$ cat config.mk
export PLATFORM = ihp-sg13g2
export DESIGN_NAME = wb_port_arbiter
export DESIGN_NICKNAME = d
export VERILOG_FILES = /design/src/rtl/rv_pkg.sv /design/src/rtl/wb_result_fifo.sv /design/src/rtl/wb_port_arbiter.sv
export SDC_FILE = /design/constraint.sdc
export NUM_CORES = 1
export LEC_CHECK = 0
export BUFFER_PORTS_ARGS = -buffer_cell sg13g2_buf_4
export CAP_MARGIN = 20
export CELL_PAD_IN_SITES_DETAIL_PLACEMENT = 0
export CELL_PAD_IN_SITES_GLOBAL_PLACEMENT = 1
export CORE_UTILIZATION = 42
export CTS_BUF_LIST = sg13g2_buf_2 sg13g2_buf_4 sg13g2_buf_8
export DETAILED_ROUTE_END_ITERATION = 6
export GPL_TIMING_DRIVEN = 0
export PLACE_DENSITY = 0.85
export SKIP_LAST_GASP = 1
export SLEW_MARGIN = 10
export SYNTH_ARGS = -nofsm -noshare
export SYNTH_HDL_FRONTEND = slang
export SYNTH_HIERARCHICAL = 1
export SYNTH_SLANG_ARGS = --single-unit
$ cat constraint.sdc
create_clock -name i_clk -period 1.4 [get_ports i_clk]
set_clock_uncertainty 0.05 [all_clocks]
set_input_delay 0.28 -clock i_clk [delete_from_list [all_inputs] [get_ports i_clk]]
set_output_delay 0.28 -clock i_clk [all_outputs]
set_load 0.01 [all_outputs]
$ cat src/rtl/rv_pkg.sv
// Shared register-file write types for the writeback path.
package rv_pkg;

    localparam int unsigned XLEN       = 32;
    localparam int unsigned REG_ADDR_W = 5;

    localparam logic [REG_ADDR_W-1:0] REG_ZERO = 5'd0;

    // One register-file write request, used by both the pipeline and mul/div.
    typedef struct packed {
        logic                  valid;
        logic [REG_ADDR_W-1:0] rd;
        logic [XLEN-1:0]       data;
    } wb_req_t;

endpackage

$ cat src/rtl/wb_result_fifo.sv
// Small synchronous FIFO holding mul/div results until they win the write port.
module wb_result_fifo
    import rv_pkg::*;
#(
    parameter int unsigned FIFO_DEPTH = 2
) (
    input  logic    i_clk,
    input  logic    i_rst_n,
    input  wb_req_t i_push_req,
    input  logic    i_pop,
    output wb_req_t o_head_c,
    output logic    o_full_c
);

    localparam int unsigned PTR_W = $clog2(FIFO_DEPTH);
    localparam int unsigned CNT_W = PTR_W + 1;

    logic [PTR_W-1:0]      wr_ptr_q, wr_ptr_d;
    logic [PTR_W-1:0]      rd_ptr_q, rd_ptr_d;
    logic [CNT_W-1:0]      count_q, count_d;
    logic [REG_ADDR_W-1:0] rd_mem_q   [FIFO_DEPTH];
    logic [XLEN-1:0]       data_mem_q [FIFO_DEPTH];

    logic empty;
    logic push_ok;
    logic pop_ok;

    always_comb begin
        empty   = (count_q == '0);
        o_full_c = (count_q == CNT_W'(FIFO_DEPTH));
        push_ok = i_push_req.valid && !o_full_c;
        pop_ok  = i_pop && !empty;

        o_head_c.valid = !empty;
        o_head_c.rd    = rd_mem_q[rd_ptr_q];
        o_head_c.data  = data_mem_q[rd_ptr_q];
    end

    // Pointers wrap naturally because the depth is a power of two.
    always_comb begin
        wr_ptr_d = wr_ptr_q;
        rd_ptr_d = rd_ptr_q;
        count_d  = count_q;
        if (push_ok) begin
            wr_ptr_d = wr_ptr_q + PTR_W'(1);
        end
        if (pop_ok) begin
            rd_ptr_d = rd_ptr_q + PTR_W'(1);
        end
        case ({push_ok, pop_ok})
            2'b10:   count_d = count_q + CNT_W'(1);
            2'b01:   count_d = count_q - CNT_W'(1);
            default: count_d = count_q;
        endcase
    end

    always_ff @(posedge i_clk or negedge i_rst_n) begin
        if (!i_rst_n) begin
            wr_ptr_q <= '0;
            rd_ptr_q <= '0;
            count_q  <= '0;
        end else begin
            wr_ptr_q <= wr_ptr_d;
            rd_ptr_q <= rd_ptr_d;
            count_q  <= count_d;
        end
    end

    // Storage needs no reset; occupancy is tracked by count_q.
    always_ff @(posedge i_clk) begin
        if (push_ok) begin
            rd_mem_q[wr_ptr_q]   <= i_push_req.rd;
            data_mem_q[wr_ptr_q] <= i_push_req.data;
        end
    end

endmodule

$ cat src/rtl/wb_port_arbiter.sv
// Arbitrates the single register-file write port between the in-order
// writeback stage and buffered mul/div results, and tracks pending mul/div rds.
module wb_port_arbiter
    import rv_pkg::*;
#(
    parameter int unsigned FIFO_DEPTH = 2,
    parameter int unsigned MAX_WAIT   = 4
) (
    input  logic                  i_clk,
    input  logic                  i_rst_n,
    input  logic                  i_wb_valid,
    input  logic [REG_ADDR_W-1:0] i_wb_rd,
    input  logic [XLEN-1:0]       i_wb_data,
    output logic                  o_wb_stall,
    input  logic                  i_md_valid,
    input  logic [REG_ADDR_W-1:0] i_md_rd,
    input  logic [XLEN-1:0]       i_md_data,
    output logic                  o_md_ready,
    input  logic                  i_md_issue,
    input  logic [REG_ADDR_W-1:0] i_md_issue_rd,
    output logic [XLEN-1:0]       o_rd_busy,
    output logic                  o_rf_we,
    output logic [REG_ADDR_W-1:0] o_rf_waddr,
    output logic [XLEN-1:0]       o_rf_wdata
);

    localparam int unsigned WAIT_W = $clog2(MAX_WAIT + 1);

    wb_req_t wb_req;
    wb_req_t md_push_req;
    wb_req_t md_head;
    wb_req_t grant;
    logic    fifo_full;
    logic    wait_at_max;
    logic    md_win;

    logic [WAIT_W-1:0]     wait_q, wait_d;
    logic [XLEN-1:0]       busy_q, busy_d;
    logic                  rf_we_q, rf_we_d;
    logic [REG_ADDR_W-1:0] rf_waddr_q, rf_waddr_d;
    logic [XLEN-1:0]       rf_wdata_q, rf_wdata_d;

    wb_result_fifo #(
        .FIFO_DEPTH (FIFO_DEPTH)
    ) u_fifo (
        .i_clk      (i_clk),
        .i_rst_n    (i_rst_n),
        .i_push_req (md_push_req),
        .i_pop      (md_win),
        .o_head_c   (md_head),
        .o_full_c   (fifo_full)
    );

    // Per-cycle grant: mul/div wins when full, starved, or the pipeline is idle.
    always_comb begin
        wb_req.valid      = i_wb_valid;
        wb_req.rd         = i_wb_rd;
        wb_req.data       = i_wb_data;
        md_push_req.valid = i_md_valid;
        md_push_req.rd    = i_md_rd;
        md_push_req.data  = i_md_data;

        wait_at_max = (wait_q >= WAIT_W'(MAX_WAIT));
        md_win      = md_head.valid && (fifo_full || wait_at_max || !i_wb_valid);
        grant       = md_win ? md_head : wb_req;

        o_md_ready = !fifo_full;
        o_wb_stall = md_win && i_wb_valid;
    end

    // Next-state for write port, starvation counter and scoreboard.
    always_comb begin
        rf_we_d    = 1'b0;
        rf_waddr_d = rf_waddr_q;
        rf_wdata_d = rf_wdata_q;
        wait_d     = wait_q;
        busy_d     = busy_q;

        if (grant.valid) begin
            rf_we_d    = (grant.rd != REG_ZERO);
            rf_waddr_d = grant.rd;
            rf_wdata_d = grant.data;
        end

        if (!md_head.valid || md_win) begin
            wait_d = '0;
        end else if (!wait_at_max) begin
            wait_d = wait_q + WAIT_W'(1);
        end

        // A same-cycle issue to the retiring rd must leave the bit set.
        if (md_win && (md_head.rd != REG_ZERO)) begin
            busy_d[md_head.rd] = 1'b0;
        end
        if (i_md_issue && (i_md_issue_rd != REG_ZERO)) begin
            busy_d[i_md_issue_rd] = 1'b1;
        end
    end

    always_ff @(posedge i_clk or negedge i_rst_n) begin
        if (!i_rst_n) begin
            wait_q     <= '0;
            busy_q     <= '0;
            rf_we_q    <= 1'b0;
            rf_waddr_q <= '0;
            rf_wdata_q <= '0;
        end else begin
            wait_q     <= wait_d;
            busy_q     <= busy_d;
            rf_we_q    <= rf_we_d;
            rf_waddr_q <= rf_waddr_d;
            rf_wdata_q <= rf_wdata_d;
        end
    end

    assign o_rd_busy  = busy_q;
    assign o_rf_we    = rf_we_q;
    assign o_rf_waddr = rf_waddr_q;
    assign o_rf_wdata = rf_wdata_q;

endmodule

==> results of run 1 <==
[layer usage]
layer,global-route usage (%),share of wire (%),up-vias
Metal1,-,-,2734
Metal2,21.8,53,2454
Metal3,14.0,45,102
Metal4,0,2.4,0
Metal5,0,0,-
[Yosys cell counts, types with 3 or more instances]
library cell / instances / area (µm²)
buf_4: 5 / 72.6
buf_2: 4 / 36.3
nor2_1: 15 / 109
buf_8: 14 / 330
nand2_1: 84 / 610
nor2b_1: 5 / 45.4
nand2b_1: 7 / 63.5
o21ai_1: 45 / 408
nand3_1: 4 / 36.3
nand4_1: 9 / 98.0
nand3b_1: 3 / 38.1
a22oi_1: 32 / 347
nor2_2: 3 / 32.7
inv_1: 8 / 43.5
nor3_2: 3 / 49.0
mux2_1: 126 / 2290
a21oi_1: 3 / 27.2
buf_1: 8 / 58.1
nor3_1: 3 / 27.2
a21o_1: 12 / 152
dfrbpq_1: 150 / 7350
[final timing paths]
kind | depth (start not counted) | from | endpoint | slack (ns)
max | 8 | u_fifo/rd_ptr_q | o_rd_busy[12] | 0.04
min | 3 | i_wb_data[25] | o_rf_wdata[25] | 0.08
max reg2reg | 8 | u_fifo/rd_ptr_q | o_rd_busy[12] | 0.04
min reg2reg | 1 | wait_q[0] | wait_q[0] | 0.22
max in group asynchronous | 4 | i_rst_n | o_rf_wdata[13] | 0.33
min in group asynchronous | 2 | i_rst_n | u_fifo/count_q[1] | 0.33
[cell usage in the layout (no fill, tap or decap), drive strengths merged, types with 2 or more instances in the layout]
cell type and n:
and3 2, nand3b 3, or2 3, nor3 6, xnor2 2, buf 300, a21oi 5, a21o 12
o21ai 45, dfrbpq 150, nand2 84, tiehi 74, nand4 9, mux2 126, nor2b 7, inv 19
nand2b 7, nor2 18, a22oi 32, nand3 4
[power breakdown]
part,switching [mW],internal [mW]
clock,1.36,2.58
combinational,2.60,3.76
sequential,0.774,8.67
[per-stage QoR]
stage	TNS, ns	worst slack [ns]
after floorplan	0	0.0351
after global placement	-7.48	-0.289
after detailed placement	-46.60	-0.767
after CTS	-0.00496	-0.00315
after global routing	-0.000147	-0.000147
final	0	0.0407
[state kept, by name, indices dropped and copies added (netlist names)]
register           count
u_fifo/data_mem_q     64
u_fifo/rd_mem_q       10
u_fifo/count_q         2
o_rf_waddr             5
wait_q                 3
o_rf_wdata            32
o_rd_busy             31
u_fifo/wr_ptr_q        1
u_fifo/rd_ptr_q        1
o_rf_we                1
[repair_timing]
item / CTS / global route
pin swaps: 11 / 14
setup endpoints to repair: 113 / 103
resized for setup: 52 / 14
hold endpoints to repair: 0 / 0
setup buffers: 19 / 13
[area by class of cell]
| type | count | area [µm²] |
|---|---|---|
| Buffer | 28 | 494 |
| Clock buffer | 49 | 1160 |
| Multi-Input combinational cell | 368 | 4550 |
| Tie cell | 75 | 544 |
| Timing Repair Buffer | 223 | 3000 |
| Clock inverter | 10 | 54.4 |
| Inverter | 9 | 50.8 |
| Fill cell | 1473 | 12000 |
| Sequential cell | 150 | 7350 |
[cells by family after synthesis]
logic type	Yosys count	share of synthesized area, %
muxes	126	18.4
DFF	150	59.2
other	2	0.117
buffers and inverters	40	4.41
xor gates and xnor gates	2	0.234
and+or+nand+nor	146	9.88
AOI/OAI and AO/OA	94	7.76
[critical path: stages (launching register included)]
cell and delay [ns]:
dfrbpq_2 0.21, buf_16 0.08, buf_8 0.07, buf_16 0.07
mux2_2 0.21, buf_1 0.09, nor2_2 0.16, nand4_1 0.16
a21o_1 0.14
==> run summary, run 1 <==
The worst setup path is of the reg2reg kind. The length of routed Metal3 wiring is 12500 µm. The areal power density over the cells is 1150 nW/µm². The Metal2 wire length is between 10000 and 15000 µm.

The maximum number of pins on one net before global-route repair is 17. The arrival time reported for the critical path endpoint came out at 1.50 ns. The weighted congestion reported at the end of routability-driven placement is 0.530. The combined global-route utilization of all metal layers is 8.76%. The post-detailed-route count of antenna-violating nets is 0. The number of non-filler instances in the completed layout came out at 912. Max-cap violations in this run came to 0. The number of tapcells came out at 0. Clock latency on the worst-skew pair, taken at its later pin, is 0.31 ns. The most used flip-flop cell after synthesis is dfrbpq_1.

The final hold slack came out at between 0.08 and 0.09 ns. The total design power came out at ~20 mW. The top-level port count is 156.

The leakage power is about 900 nW. The transition time at the pin with the least slew margin is approximately 0.31 ns. The detailed placer's ending HPWL came out at around 22000 µm.

The post-synthesis average cell area is 22.2 µm². The first-pass GRT wire length came out at approximately 42000 µm. TritonCTS built the clock tree.

The number of DRC violations after detailed routing came out at 0. The chip height is between 200 and 250 µm. The final standard cell utilization of the core is 59.0%. The routed wirelength normalized by instance count is approximately 31 µm. The count of input and output buffers is 153. The max-fanout violation count is 1. The initial antenna violation count came out at 0. The number of global-route vias before repair is 5680. STA puts the critical path data required time at around 1.5 ns.

The final hold violation count came to 0. The number of nets in the layout is 988. For this run, the top clock speed supported by timing is 736 MHz. The checks that failed: fanout limit. In the final layout, the share of cells above drive strength 1 is 30.6%. The worst hold path belongs to the class in2reg.

The max-slew violation total from the final report was 0. The total wire length is 28000 µm. Dividing the final minimum period by the clock period gives 97.1%. The total clock buffers created by CTS is 49.

The share of the Yosys chip area taken by registers is 59.2%. The H-tree level count came out at 5. The area of the core came out at 29100 µm². The worst setup path is launched from a flop. VDD sags by at most 14.4 mV.

The antenna cell count is 0. In this run the core area contains 45 standard-cell rows. The relative area change from synthesis to final layout came out at 38.5%. The floorplan step defined a die boundary enclosing 42800 µm². The worst path needs 1.36 ns of the cycle, external delays included. The synthesized design contains 150 register bits. The largest fanout on the critical path is 8.

The summed instance area of the synthesized netlist is 12400 µm². The width of the die came out at 207 µm. The starting density of the core came out at between 40% and 50%. The cell sitting at the root of the clock tree is a buf_8. The per-cell via count in the routed design is 5.80.

The number of buffers added to fix hold violations after cts came out at 0. The clock tree buffer depth is 3. The post-route cell area came out at 17200 µm².

In the detailed route, the total length drawn on Metal4 is approximately 680 µm. The iteration-0 DRC count of the detailed router is 215. The routed layout has 5290 vias. After technology mapping, the gate count stands at 560. The setup-violating endpoint count in the final report came out at 0. STA classifies the critical path endpoint as a flop. The count of distinct cell types in the synthesized netlist is 33. The total of warnings raised by yosys came out at 4.

The run finished, with violations left. Once placement completed, the tool counted placed cells totaling 825. The placed instances occupy a cell area of 15500 µm².

The clock net in this run drives a total of 150 sinks. The first detailed-routing pass took 4 iterations. The clock-pin transition on the worst setup and hold timing paths came out at 0.03 ns.

The normalized max-slew margin came out at 87.5%. The total overflow left after global routing is 0.
Note: power is estimated with default switching activity, not from simulation.
==> inputs of run 2 (changes only) <==
--- a/config.mk
+++ b/config.mk
@@ -9,14 +9,14 @@
 export CAP_MARGIN = 20
 export CELL_PAD_IN_SITES_DETAIL_PLACEMENT = 0
 export CELL_PAD_IN_SITES_GLOBAL_PLACEMENT = 1
-export CORE_UTILIZATION = 42
+export CORE_MARGIN = 24
+export CORE_UTILIZATION = 41
 export CTS_BUF_LIST = sg13g2_buf_2 sg13g2_buf_4 sg13g2_buf_8
 export DETAILED_ROUTE_END_ITERATION = 6
 export GPL_TIMING_DRIVEN = 0
-export PLACE_DENSITY = 0.85
+export PLACE_DENSITY = 0.84
 export SKIP_LAST_GASP = 1
 export SLEW_MARGIN = 10
 export SYNTH_ARGS = -nofsm -noshare
 export SYNTH_HDL_FRONTEND = slang
-export SYNTH_HIERARCHICAL = 1
 export SYNTH_SLANG_ARGS = --single-unit
==> run 2 against run 1 <==
Compared with the run above: final cell count rose by 3.7%; design area fell by 0.70%; clock-buffer cell count did not move; first-iteration DRC count fell by 9.3%; critical path type is now reg2out; synthesized cell count rose by 9.3%; routed wire length rose by 4.6%; the run still ends with fanout limit unresolved; area after synthesis rose by 1.3%.
==> run summary, run 2 <==
The flow ran to the end, but the final reports show violations. The final reports fail on fanout limit. The worst setup path is launched from a flop. The library cells used most frequently in the layout, excluding fill and tap cells, are buf_4, dfrbpq_1, mux2_1, nand2_1, nand3_1.

The total clock buffers created by CTS is 49 (unchanged). The synthesized instance count came to 612 (+9.3%). The area share of the largest cell type after synthesis is 58.4% (-0.73 points). The total vias in the final route was 5208 (-1.6%). The max-fanout violation count is 1 (unchanged). The fraction of power consumed by combinational cells came out at 31.9% (-0.3 points). Of all cell types, the one taking the most synthesized area is dfrbpq_1. The post-synthesis average cell area is 20.5 µm² (-7.3%). The critical path in this run is classified as reg2out. The net switching share of the total power is 24.7% (+0.72 points). The transition time at the pin with the least slew margin is 0.431 ns (+0.118 ns). The relative area change from synthesis to final layout is 35.8%. The internal power consumption was 14.4 mW (-3.9%). The number of nets in the layout is 1022 (+3.4%). The element type at the critical path end is a primary output. The post-detailed-route count of antenna-violating nets came out at 0 (unchanged).

The number of tapcells came out at 0 (unchanged). The routed wirelength normalized by instance count came out at 30.9 µm (+0.84%). The setup-violating endpoint count in the final report is 0 (unchanged). The total number of clock tree sinks is 150 (unchanged).

u_fifo.data_mem_q holds more flip-flops than any other register. The normalized max-slew margin came to 82.8% (-4.7 points). Metal2 is the most crowded layer. The first-pass GRT wire length was 42800 µm (+2.3%).

The peak ir drop on the vdd network is 25.6 mV (+78%). The chip height is 223 µm (+7.8%). The switching power came out at 4.73 mW (about the same). In the synthesized netlist the dominant register cell turns out to be dfrbpq_1. The number of flip-flops under the largest register name is 64 (unchanged). The initial antenna violation count is 0 (unchanged). The Metal3 demand-to-capacity share in global routing is 14.1% (+0.065 points).

The insertion delay of the later-clocked pin in the worst-skew pair came out at 0.30 ns (about the same). The max-slew violation total from the final report is 0 (unchanged). The top-level port count came out at 156 (unchanged). The worst hold path startpoint is i_md_rd[2]. The post-layout minimum cycle time is 1.39 ns (+0.0280 ns). The sequential area share after synthesis is 58.4% (-0.73 points). The count of distinct cell types in the synthesized netlist is 31 (-6.1%). The area used by sequential logic in the layout came out at 7350 µm² (about the same). TritonCTS built the clock tree. The top achievable clock speed is 721 MHz (-2.0%). The count of filler cells inserted in the layout came out at 1578 (+7.1%). The areal power density over the cells came out at 1120 nW/µm² (-2.3%). The per-cell via count in the routed design is 5.51 (-5.1%).

The fraction of the cycle the final worst path needs is 99.1% (+2.0 points). The antenna cell count came out at 0 (unchanged). The H-tree level count is 5 (unchanged). The number of buffers added to fix hold violations after cts is 0 (unchanged).

The detailed placer's ending HPWL was 22700 µm (+5.0%). The post-synthesis register bit count is 150 (unchanged). Ranked by total cell area, the synthesized netlist is headed by dfrbpq_1, mux2_1, nand3_1.

The Metal2 track demand over resource is 17.9% (-4.0 points). The final hold violation count came out at 0 (unchanged). The Metal4 track demand over resource in global routing is 0% (unchanged). Setup repair after global routing could not meet its margin everywhere. The path class of the tightest hold or removal check is in2reg. The worst setup timing slack at the placement stage came out at -0.374 ns (+0.393 ns).

In the synthesized netlist, the cells that appear most often are dfrbpq_1, mux2_1, nand2_1. By instance count, the leading cell after synthesis is dfrbpq_1. The share of final-layout standard cells stronger than drive strength 1 came out at 28.1% (-2.5 points). The power share of the clock group came out at 20.5% (+0.5 points). The number of core rows came out at 45 (unchanged). The clock tree buffer depth is 3 (unchanged). The library cell used most frequently in the layout, excluding fill and tap cells, is buf_4.

The origin of the worst setup path is u_fifo.count_q[0]. The root buffer cell chosen for the clock tree is buf_8. The area of the core is 29700 µm² (+2.0%). The number of detailed-route iterations in the first pass is 4 (unchanged).

The leakage power came out at 925 nW (+3.2%). The total of warnings raised by yosys came out at 1 (-3). The power share of the sequential group was 47.5% (-0.4 points). The summed instance area of the synthesized netlist is 12600 µm² (+1.3%). The arrival time reported for the critical path endpoint is 1.06 ns (-0.44 ns).

The setup slack on the worst flop-to-flop path came out at 0.07 ns (+0.03 ns). The weighted congestion reported at the end of routability-driven placement is 0.557 (+5.0%). The number of global-route vias before repair is 5694 (+0.25%). The starting density of the core came to 42.3% (-0.29 points). The clock-pin transition on the worst setup and hold timing paths is 0.03 ns (about the same).

The largest fanout on the critical path is 5 (-3). The area taken by multi-input logic gates is 4550 µm² (about the same). The data required time at the worst endpoint came out at 1.07 ns (-0.47 ns). The count of input and output buffers came out at 152 (-0.65%). The combined global-route utilization of all metal layers came out at 7.89% (-0.87 points).

The reported max-cap violation count is 0 (unchanged). The total grt overflow came to 0 (unchanged). The maximum number of pins on one net before global-route repair came to 17 (unchanged).

The total design power came out at 19.2 mW (-3.0%). The iteration-0 DRC count of the detailed router came out at 195 (-9.3%). The worst-case setup margin in the final layout came to 0.0127 ns (-0.0280 ns). The total wire length came out at 29300 µm (+4.6%). The width of the die came out at 223 µm (+7.8%). The area enclosed by the die boundary came out at 49800 µm² (+16%).

The worst register-to-register path begins at u_fifo.rd_ptr_q. The number of DRC violations after detailed routing is 0 (unchanged).
run 2: changes by cell type in the layout (fill, tap and decap cells not counted), sizes merged, moves of 8 or more:
cell | previous run | this run
nand3 | 4 | 78
mux2 | 126 | 109
inv | 19 | 34
a21o | 12 | 0
buf | 300 | 291
o21ai | 45 | 36
nand4 | 9 | 1
run 2: cell type report:
cell class | count | share of cell area [%]
Tie cell | 75 | 3.19
Clock buffer | 49 | 6.77
Sequential cell | 150 | 43.1
Buffer | 38 | 2.99
Timing Repair Buffer | 204 | 16.3
Inverter | 24 | 0.765
Multi-Input combinational cell | 396 | 26.6
Clock inverter | 10 | 0.319
run 2: critical path, stage by stage, from the launching register on:
cell      delay (ns)
dfrbpq_2        0.21
or2_1           0.11
and2_2          0.13
buf_8           0.08
buf_16          0.06
and2_1          0.10
buf_8           0.08
run 2: power groups by stage:
stage | sequential (mW) | combinational [mW] | clock, mW
finish | 9.10 | 6.12 | 3.94
global route | 9.26 | 6.65 | 4.18
CTS | 9.11 | 6.12 | 3.97
detailed placement | 9.14 | 5.88 | 0
global placement | 9.10 | 5.57 | 0
floorplan | 9.06 | 3.53 | 0
run 2: path summary, 6_finish.rpt:
check / endpoint / cells after the start
hold / removal: u_fifo.rd_mem_q[0][2] / 2
setup reg to reg: o_rf_wdata[10] / 8
setup / recovery: o_wb_stall / 6
hold reg to reg: wait_q[0] / 1
min in group asynchronous: o_rf_wdata[19] / 2
max in group asynchronous: o_rd_busy[10] / 4
run 2: routing by layer:
metal / vias to the layer above / routed length (µm)
Metal1: 2836 / -
Metal2: 2327 / 14800
Metal3: 45 / 14300
Metal4: 0 / 172
Metal5: - / 0
run 2: cell families after synthesis:
group,Yosys count,synth area share (%)
buffers and inverters,64,5.35
AND/OR/NAND/NOR,213,14.3
XOR/XNOR,6,0.693
AO/OA/AOI/OAI,68,5.34
multiplexers,109,15.8
other,2,0.115
flip-flops,150,58.4
run 2: stage by stage:
step | area (µm²) | setup TNS [ns] | util (%) | hold WS, ns | instances
5_1_grt | 17100 | -0.731 | 57.4 | 0.0890 | 946
4_1_cts | 17000 | -2.10 | 57.2 | 0.100 | 942
3_3_place_gp | 15300 | 0 | 51.5 | 0.214 | 837
6_report | 17100 | 0 | 57.4 | 0.118 | 946
2_1_floorplan | 13100 | 0 | - | 0.203 | 685
3_5_place_dp | 15600 | -21.56 | 52.5 | 0.221 | 879
run 2: repair_timing:
| item | 4_1_cts | 5_1_grt |
|---|---|---|
| gates resized for setup | 38 | 14 |
| setup buffers | 4 | 6 |
| gates cloned | 0 | 0 |
| pin swaps | 1 | 3 |
| setup endpoints to repair | 90 | 89 |
